[src/rtl/barrel_shift_pipe.sv]
// Pipelined barrel shifter for the kv10 ALU path: logical/arithmetic shifts and
// rotates on a WIDTH-bit word. Bit 0 in kv10 numbering (the sign) is bit WIDTH-1
// here, so a "left" shift moves data towards the MSB. Elastic valid/ready
// pipeline with PIPE_DEPTH register stages and a sticky overflow flag.
module barrel_shift_pipe #(
    parameter int unsigned WIDTH      = 36,
    parameter int unsigned SHIFT_BITS = 9,
    parameter int unsigned PIPE_DEPTH = 2,
    parameter int unsigned TAG_W      = 4
) (
    input  logic                  clk,
    input  logic                  reset_n,
    input  logic                  flush,
    input  logic                  in_valid,
    output logic                  in_ready,
    input  logic [WIDTH-1:0]      in_data,
    input  logic [SHIFT_BITS-1:0] in_shift,
    input  logic                  in_arith,
    input  logic                  in_rotate,
    input  logic [TAG_W-1:0]      in_tag,
    output logic                  out_valid,
    input  logic                  out_ready,
    output logic [WIDTH-1:0]      out_data,
    output logic                  out_ovf,
    output logic [TAG_W-1:0]      out_tag,
    output logic                  ovf_sticky,
    input  logic                  clr_ovf
);

    localparam int unsigned         STEPS    = SHIFT_BITS;
    localparam logic [WIDTH-2:0]    LOW_ONES = '1;

    // Rotates are normalised to a left rotate by an amount below WIDTH.
    typedef enum logic [2:0] {
        OP_LSL = 3'd0,
        OP_ASL = 3'd1,
        OP_LSR = 3'd2,
        OP_ASR = 3'd3,
        OP_ROL = 3'd4
    } op_e;

    typedef struct packed {
        logic [WIDTH-1:0]      data;
        logic [SHIFT_BITS-1:0] amt;
        op_e                   op;
        logic                  ovf;
        logic [TAG_W-1:0]      tag;
    } stage_t;

    // Apply the log-shifter steps lo..hi-1 (step k shifts by 2**k when amt[k] is set).
    function automatic stage_t apply_steps(input stage_t p, input int lo, input int hi);
        stage_t              q;
        logic [WIDTH-2:0]    low;
        logic [2*WIDTH-1:0]  dbl;
        int unsigned         sh;
        q = p;
        for (int k = 0; k < int'(STEPS); k++) begin
            if (k >= lo && k < hi && q.amt[k]) begin
                sh = 32'd1 << k;
                case (q.op)
                    OP_LSL: q.data = q.data << sh;
                    OP_ASL: begin
                        low                = q.data[WIDTH-2:0];
                        q.data[WIDTH-2:0]  = low << sh;
                    end
                    OP_LSR: q.data = q.data >> sh;
                    OP_ASR: q.data = $signed(q.data) >>> sh;
                    OP_ROL: begin
                        dbl    = {q.data, q.data} << sh;
                        q.data = dbl[2*WIDTH-1:WIDTH];
                    end
                    default: q.data = q.data;
                endcase
            end
        end
        return q;
    endfunction

    logic                        w_neg;
    logic [SHIFT_BITS-1:0]       w_mag;
    int unsigned                 w_rot_mod;
    stage_t                      w_prep;
    logic [PIPE_DEPTH:0]         w_load;
    logic [PIPE_DEPTH-1:0]       w_up_valid;
    stage_t [PIPE_DEPTH-1:0]     w_stage_in;
    logic                        w_unused_ctrl;

    logic [PIPE_DEPTH-1:0]       r_valid;
    stage_t [PIPE_DEPTH-1:0]     r_pay;
    logic                        r_ovf_sticky;

    // Decode the signed count into an op and unsigned amount; overflow of a
    // left arithmetic shift is judged on the original operand bits.
    always_comb begin
        w_neg     = in_shift[SHIFT_BITS-1];
        w_mag     = w_neg ? (~in_shift + SHIFT_BITS'(1)) : in_shift;
        w_rot_mod = 32'(w_mag) % WIDTH;
        w_prep      = '0;
        w_prep.data = in_data;
        w_prep.tag  = in_tag;
        if (in_rotate) begin
            w_prep.op  = OP_ROL;
            w_prep.amt = (w_neg && w_rot_mod != 0) ? SHIFT_BITS'(WIDTH - w_rot_mod)
                                                   : SHIFT_BITS'(w_rot_mod);
        end else begin
            w_prep.op  = w_neg ? (in_arith ? OP_ASR : OP_LSR) : (in_arith ? OP_ASL : OP_LSL);
            w_prep.amt = w_mag;
            w_prep.ovf = !w_neg && in_arith &&
                         (((in_data[WIDTH-2:0] ^ {(WIDTH-1){in_data[WIDTH-1]}})
                           & ~(LOW_ONES >> w_mag)) != '0);
        end
    end

    // Stage k may load when empty or when its content moves on this cycle.
    always_comb begin
        w_load             = '0;
        w_load[PIPE_DEPTH] = out_ready;
        for (int k = int'(PIPE_DEPTH) - 1; k >= 0; k--) begin
            w_load[k] = !r_valid[k] || w_load[k+1];
        end
    end

    assign in_ready = reset_n && !flush && w_load[0];

    // Route each stage's upstream payload and valid.
    always_comb begin
        w_stage_in    = '0;
        w_up_valid    = '0;
        w_stage_in[0] = w_prep;
        w_up_valid[0] = in_valid && in_ready;
        for (int k = 1; k < int'(PIPE_DEPTH); k++) begin
            w_stage_in[k] = r_pay[k-1];
            w_up_valid[k] = r_valid[k-1];
        end
    end

    // Pipeline registers; payload only captured when a real op moves in.
    always_ff @(posedge clk) begin
        if (!reset_n) begin
            r_valid <= '0;
            r_pay   <= '0;
        end else begin
            for (int k = 0; k < int'(PIPE_DEPTH); k++) begin
                if (flush) begin
                    r_valid[k] <= 1'b0;
                end else if (w_load[k]) begin
                    r_valid[k] <= w_up_valid[k];
                end
                if (w_load[k] && w_up_valid[k]) begin
                    r_pay[k] <= apply_steps(w_stage_in[k],
                                            int'((32'(k) * STEPS) / PIPE_DEPTH),
                                            int'((32'(k + 1) * STEPS) / PIPE_DEPTH));
                end
            end
        end
    end

    // Sticky overflow: a handed-off overflow wins over a simultaneous clear.
    always_ff @(posedge clk) begin
        if (!reset_n) begin
            r_ovf_sticky <= 1'b0;
        end else if (out_valid && out_ready && out_ovf) begin
            r_ovf_sticky <= 1'b1;
        end else if (clr_ovf) begin
            r_ovf_sticky <= 1'b0;
        end
    end

    assign out_valid     = r_valid[PIPE_DEPTH-1];
    assign out_data      = r_pay[PIPE_DEPTH-1].data;
    assign out_ovf       = r_pay[PIPE_DEPTH-1].ovf;
    assign out_tag       = r_pay[PIPE_DEPTH-1].tag;
    assign ovf_sticky    = r_ovf_sticky;
    assign w_unused_ctrl = ^{r_pay[PIPE_DEPTH-1].amt, r_pay[PIPE_DEPTH-1].op};

endmodule
[config.mk]
export PLATFORM = ihp-sg13g2
export DESIGN_NAME = barrel_shift_pipe
export DESIGN_NICKNAME = d
export VERILOG_FILES = /design/src/rtl/barrel_shift_pipe.sv
export SDC_FILE = /design/constraint.sdc
export NUM_CORES = 1
export LEC_CHECK = 0
export BUFFER_PORTS_ARGS = -buffer_cell sg13g2_buf_2
export CAP_MARGIN = 20
export CORE_UTILIZATION = 30
export CTS_CLUSTER_SIZE = 4
export DETAILED_ROUTE_END_ITERATION = 10
export PLACE_DENSITY = 0.51
export SLEW_MARGIN = 20
export SYNTH_ARGS = -nofsm -noshare
export SYNTH_HDL_FRONTEND = slang
export SYNTH_SLANG_ARGS = --single-unit
[constraint.sdc]
create_clock -name clk -period 5.44 [get_ports clk]
set_clock_uncertainty 0.05 [all_clocks]
set_input_delay 1.088 -clock clk [delete_from_list [all_inputs] [get_ports clk]]
set_output_delay 1.088 -clock clk [all_outputs]
set_load 0.005 [all_outputs]
==> results.json, run 1 <==
{
  "synth-main-ff-cell": "dfrbpq_1",
  "cpPeakStageDelay_ns": 0.33,
  "fmax_ghz": 0.2402,
  "violations": "fanout limit",
  "min_period_ns": 4.163,
  "final_util_pct": 32.20,
  "power_mw": 2.346,
  "syn_area_mm2": 0.02039,
  "synthToLayoutAreaGrowth_pct": 5.587,
  "yosysWarnings": 1,
  "antenna_cells": 0,
  "place_congestion": 0.5193,
  "route.detailed.drc": 0,
  "synth_comb_area_leader": "compound AO/OA/AOI/OAI gates",
  "first_pass_iters": 5,
  "synth_cell_types": 39,
  "final_area_mm2": 0.02153,
  "first_global_vias": 12090,
  "overflow": 0,
  "start_util_pct": 30.50,
  "coreArea_mm2": 0.06687,
  "nNetsFinal": 1874,
  "synth-compound-area-share_pct": 28.25,
  "drtAntennaViolNets": 0,
  "drv_fanout": 1,
  "via_per_inst": 6.709,
  "antenna_found_initial": 0,
  "post-cts-setup-buffers": 0,
  "cts_inserted_buffers": 17,
  "arrival_ns": 4.29,
  "clockBufferDepth": 2,
  "end_kind": "flip-flop",
  "irDropWorstVdd_mv": 1.290,
  "tightestPinTransition_ns": 0.6172,
  "slew_violations": 0,
  "crit_path_cell_trace": "buf_2 > buf_1 > or4_1 > o21ai_1 > xor2_1 > nor4_2 > nor4_2 > a22oi_1 > nor4_1 > o21ai_1 > o21ai_1 > buf_1 > buf_1 > buf_1 > nand2_1 > a221oi_1 > nand2b_1",
  "grt_pass1_wl_um": 84610,
  "grt_use_total_pct": 8.142,
  "path_clk_slew_ns": 0.03,
  "num_rows": 68,
  "setup.worst_path.start_class": "input pin",
  "regArea_mm2": 0.004556,
  "pin_count": 101,
  "criticalPathCategory": "input pin to flip-flop",
  "port_buffers": 100,
  "dieArea_mm2": 0.08746,
  "finalCritPeriodShare_pct": 76.52,
  "synth_seq_cells": 93,
  "worst-r2r-setup-slack_ns": 3.11,
  "hold_viol": 0,
  "nWellTaps": 0,
  "p_per_area_mw_per_mm2": 108.9,
  "multi_input_area_mm2": 0.01302,
  "clk_latency_ns": 0.30,
  "cts_sinks": 93,
  "synth-seq-area-share_pct": 22.34,
  "rsz0062_at_grt": "false",
  "syn_avg_cell_area_um2": 11.88,
  "synth_cells": 1716,
  "dieHeight_um": 295.7,
  "grt_max_degree": 17,
  "h-tree-depth": 4,
  "cts_tree": "done",
  "cts_hold_buf": 0,
  "path_common_cell": "buf_1",
  "tns_ns": 0,
  "cts_root_buf": "buf_8",
  "wirelength_um": 56010,
  "die_w_um": 295.7,
  "hold_path.class": "flip-flop to flip-flop",
  "yosys.area_share.simple_pct": 23.68,
  "post_cts_resized": 0,
  "layout-drive-gt1-share_pct": 6.986,
  "crit_path_max_fanout": 8,
  "outcome": "finished, violations left",
  "wl_per_cell_um": 30.81,
  "synth-xor-area-share_pct": 2.064,
  "cap_viol_max_count": 0,
  "place_area_mm2": 0.02077,
  "setup_viol": 0,
  "vias": 12200,
  "maxSlewHeadroom_pct": 75.38,
  "p_leak_nw": 2883,
  "yosys-mux-area-fraction_pct": 9.842,
  "nFillCells": 4678,
  "worstPathRequired_ns": 5.57,
  "dpl.hpwl_um": 45960,
  "cpMaxStageDelayCell": "xor2_1",
  "drt_iter0_markers": 777
}
==> kinds of logic after synthesis <==
group	Yosys count
DFF	93
buffers and inverters	344
muxes	104
xor gates and xnor gates	29
AOI/OAI and AO/OA	570
and+or+nand+nor	575
other	1
==> cell usage in the layout, fill, tap and decap left out <==
cell type,n
a21oi_1,243
buf_1,184
nor2_1,175
o21ai_1,137
nand2_1,126
a22oi_1,104
buf_2,100
mux2_1,98
dfrbpq_1,93
tiehi,93
and2_1,65
inv_1,52
a221oi_1,49
nand2b_1,43
nand3_1,41
a21o_1,35
or2_1,33
nor3_1,30
xnor2_1,18
nor2b_1,16
buf_16,16
xor2_1,11
nor4_1,10
nand4_1,9
or3_1,7
mux4_1,6
and3_1,5
nand3b_1,4
or4_1,2
nor2_2,2
nor4_2,2
and4_1,2
a21oi_2,2
nor3_2,1
inv_2,1
nand2_2,1
nand2b_2,1
buf_8,1
==> worst max-delay path, delay by kind of cell <==
family / cells / cell delay, ns
xor+xnor: 1 / 0.33
compound gates: 5 / 1.04
buf+inv: 5 / 0.88
simple gates: 6 / 0.94
==> state kept, by name, indices dropped and copies added (netlist names) <==
name        flops
out_data       36
out_ovf         1
out_tag         4
ovf_sticky      1
r_pay          49
r_valid         2
==> per-layer routing <==
layer | GRT usage [%] | wire, µm
Metal3 | 13.82 | 26320
Metal5 | 0 | 88
Metal2 | 19.16 | 27290
Metal4 | 0.08747 | 2318
==> power by group <==
| group | total, mW | internal, mW | switching (mW) |
|---|---|---|---|
| Sequential | 1.01 | 0.975 | 0.0383 |
| Combinational | 0.664 | 0.259 | 0.405 |
| Clock | 0.668 | 0.442 | 0.224 |
==> final timing paths <==
check             cells past startpoint             startpoint                        end
setup / recovery                     17            in_shift[2]     r_pay[25]$_SDFFE_PN0P_
hold / removal                        2  r_pay[1]$_SDFFE_PN0P_      r_pay[1]$_SDFFE_PN0P_
setup reg to reg                     15  r_pay[7]$_SDFFE_PN0P_  out_data[30]$_SDFFE_PN0P_
hold reg to reg                       2  r_pay[1]$_SDFFE_PN0P_      r_pay[1]$_SDFFE_PN0P_
==> stage by stage <==
stage | std cells | worst slack, ns | hold WS, ns
3_3_place_gp | 1798 | 1.123 | 0.2378
3_5_place_dp | 1798 | 1.054 | 0.2404
5_1_grt | 1818 | 0.9984 | 0.2721
2_1_floorplan | 1808 | 2.076 | 0.2257
4_1_cts | 1818 | 1.364 | 0.2488
6_report | 1818 | 1.277 | 0.2459
==> layout make-up <==
cell class	count	area share [%]
multi-input combinational	1278	60.47
sequential	93	21.16
timing repair buffer	284	10.41
clock buffer	17	3.480
tie	93	3.134
inverter	50	1.272
clock inverter	3	0.07583
==> Yosys cell counts, drive strengths merged (4+ instances only) <==
library cell  count  area, µm²
dfrbpq           93       4556
a21o             35      444.5
xor2             11      159.7
inv              50      274.0
nand3b            4      50.80
nor4             12      152.4
nor2            177       1292
o21ai           137       1243
nor3             31      288.5
a21oi           245       2234
a22oi           104       1128
or3               7      88.91
a221oi           49      711.2
or2              33      299.4
and3              5      63.50
nand2           127      925.3
mux4              6      228.6
xnor2            18      261.3
and2             65      589.7
nand2b           44      404.6
nand4             9      97.98
nand3            41      372.0
nor2b            16      145.2
mux2             98       1778
buf             294       2537
(Power assumes the default switching activity.)
==> run 2, diff against run 1 <==
PLACE_DENSITY = 0.53   (was 0.51)
clock period = 3.73 ns   (was 5.44 ns; I/O delays follow)
==> run 2 against run 1 <==
The flow still finishes with violations (fanout limit). Total power increased by 46%. Wire length decreased by 0.44%. First-iteration DRC count increased by 15%. Clock power increased by 43%. Setup slack got worse by 0.91 ns. Combinational power increased by 48%. Sequential share of layout area decreased by 0.12 points. Largest power group unchanged. Highest routed layer unchanged. Critical endpoint is now r_pay[20]$_SDFFE_PN0P_. Register-to-register slack got worse by 1.8 ns. Die area unchanged. Sequential power increased by 47%. Critical path type unchanged. Utilization increased by 0.19 points.
==> results.json, run 2 (same netlist as run 1, synthesis figures left out) <==
{
  "cap_viol_max_count": 0,
  "violations": "fanout limit",
  "finalCritPeriodShare_pct": 90.08,
  "hold_viol": 0,
  "place_congestion": 0.5328,
  "tns_ns": 0,
  "fmax_ghz": 0.2976,
  "clk_latency_ns": 0.30,
  "die_w_um": 295.7,
  "tightestPinTransition_ns": 0.4963,
  "crit_path_max_fanout": 8,
  "path_clk_slew_ns": 0.03,
  "largest_register": "r_pay",
  "first_global_vias": 12180,
  "end_kind": "flip-flop",
  "drtAntennaViolNets": 0,
  "clockBufferDepth": 2,
  "cts_root_buf": "buf_8",
  "dpl.hpwl_um": 45680,
  "coreArea_mm2": 0.06687,
  "layout-drive-gt1-share_pct": 7.490,
  "arrival_ns": 3.47,
  "grt_use_total_pct": 8.183,
  "setup.worst_path.start_class": "input pin",
  "synthToLayoutAreaGrowth_pct": 6.210,
  "via_per_inst": 6.775,
  "post_cts_resized": 0,
  "hold_path.class": "flip-flop to flip-flop",
  "port_buffers": 100,
  "cts_tree": "done",
  "cts_hold_buf": 0,
  "final_cell_mix": "a21oi_1, buf_1, nor2_1, o21ai_1, nand2_1",
  "cts_sinks": 93,
  "drt_iter0_markers": 897,
  "irDropWorstVdd_mv": 6.773,
  "wl_per_cell_um": 30.49,
  "p_leak_nw": 2884,
  "h-tree-depth": 4,
  "rsz0062_at_grt": "false",
  "min_path_cells": 2,
  "start_util_pct": 30.50,
  "placed_cells": 1809,
  "nNetsFinal": 1885,
  "grt_pass1_wl_um": 85260,
  "overflow": 0,
  "drv_fanout": 1,
  "cts_inserted_buffers": 17,
  "first_pass_iters": 5,
  "route.detailed.drc": 0,
  "maxSlewHeadroom_pct": 80.21,
  "layout.cells.non_filler": 1829,
  "min_period_ns": 3.360,
  "reg2reg_from": "r_pay[6]$_SDFFE_PN0P_",
  "startpoint": "in_shift[1]",
  "grt_max_degree": 17,
  "outcome": "finished, violations left",
  "layout_commonest_cell": "a21oi_1",
  "r2r_cells": 15,
  "nFillCells": 4645,
  "vias": 12390,
  "nWellTaps": 0,
  "dieArea_mm2": 0.08746,
  "largest_register_ffs": 49,
  "antenna_found_initial": 0,
  "num_rows": 68,
  "post-cts-setup-buffers": 0,
  "slew_violations": 0,
  "p_per_area_mw_per_mm2": 157.8,
  "dieHeight_um": 295.7,
  "worstPathRequired_ns": 3.84,
  "min_from": "ovf_sticky$_SDFFE_PN0P_",
  "criticalPathCategory": "input pin to flip-flop",
  "pin_count": 101,
  "setup_viol": 0,
  "antenna_cells": 0,
  "wirelength_um": 55760
}
-- run 2: changes by cell type in the layout (fill, tap and decap cells not counted) --
| cell | delta |
|---|---|
| buf_8 | +2 |
| buf_2 | +8 |
| buf_1 | +1 |
-- run 2: report_power, final --
part / total, mW / internal [mW] / switching [mW]
Sequential: 1.48 / 1.42 / 0.0541
Clock: 0.956 / 0.644 / 0.309
Combinational: 0.986 / 0.390 / 0.596
Total: 3.42 / 2.46 / 0.959
-- run 2: final cells by class --
class	count	area [µm²]	share of cell area [%]
multi-input combinational	1278	13020	60.11
inverter	50	274.0	1.265
sequential	93	4556	21.03
clock inverter	3	16.33	0.07539
timing repair buffer	295	2370	10.94
clock buffer	17	749.3	3.460
tie	93	675.0	3.116
-- run 2: through the flow --
step / worst slack (ns) / utilization [%] / hold slack [ns] / power (mW) / area [µm²]
final: 0.3698 / 32.39 / 0.2491 / 3.419 / 21660
after global routing: 0.1216 / 32.39 / 0.2702 / 3.574 / 21660
after CTS: 0.4258 / 32.39 / 0.2540 / 3.422 / 21660
after detailed placement: 0.09887 / 31.25 / 0.2457 / 2.453 / 20890
after global placement: 0.1839 / 31.25 / 0.2374 / 2.450 / 20890
after floorplan: 0.7076 / - / 0.2257 / 2.237 / 21060
-- run 2: critical path: stages --
cell and delay (ns):
buf_2 0.09, or4_1 0.32, nand2_1 0.16, inv_1 0.06, a221oi_1 0.39, or4_1 0.24, o21ai_1 0.13, nor4_1 0.17
o21ai_1 0.11, o21ai_1 0.15, buf_8 0.13, buf_2 0.12, buf_2 0.14, mux2_1 0.22, nor2_1 0.07, a221oi_1 0.08
o21ai_1 0.13
-- run 2: path summary, 6_finish.rpt --
path / to / slack [ns]
max: r_pay[20]$_SDFFE_PN0P_ / 0.37
min: ovf_sticky$_SDFFE_PN0P_ / 0.25
max reg2reg: out_data[28]$_SDFFE_PN0P_ / 1.33
min reg2reg: ovf_sticky$_SDFFE_PN0P_ / 0.25
-- run 2: routing by layer --
| layer | track usage (%) | up-vias | routed length (µm) |
|---|---|---|---|
| Metal5 | 0 | - | 20 |
| Metal4 | 0.1021 | 4 | 2773 |
| Metal3 | 13.64 | 477 | 26100 |
| Metal2 | 19.56 | 5818 | 26870 |
| Metal1 | - | 6092 | - |
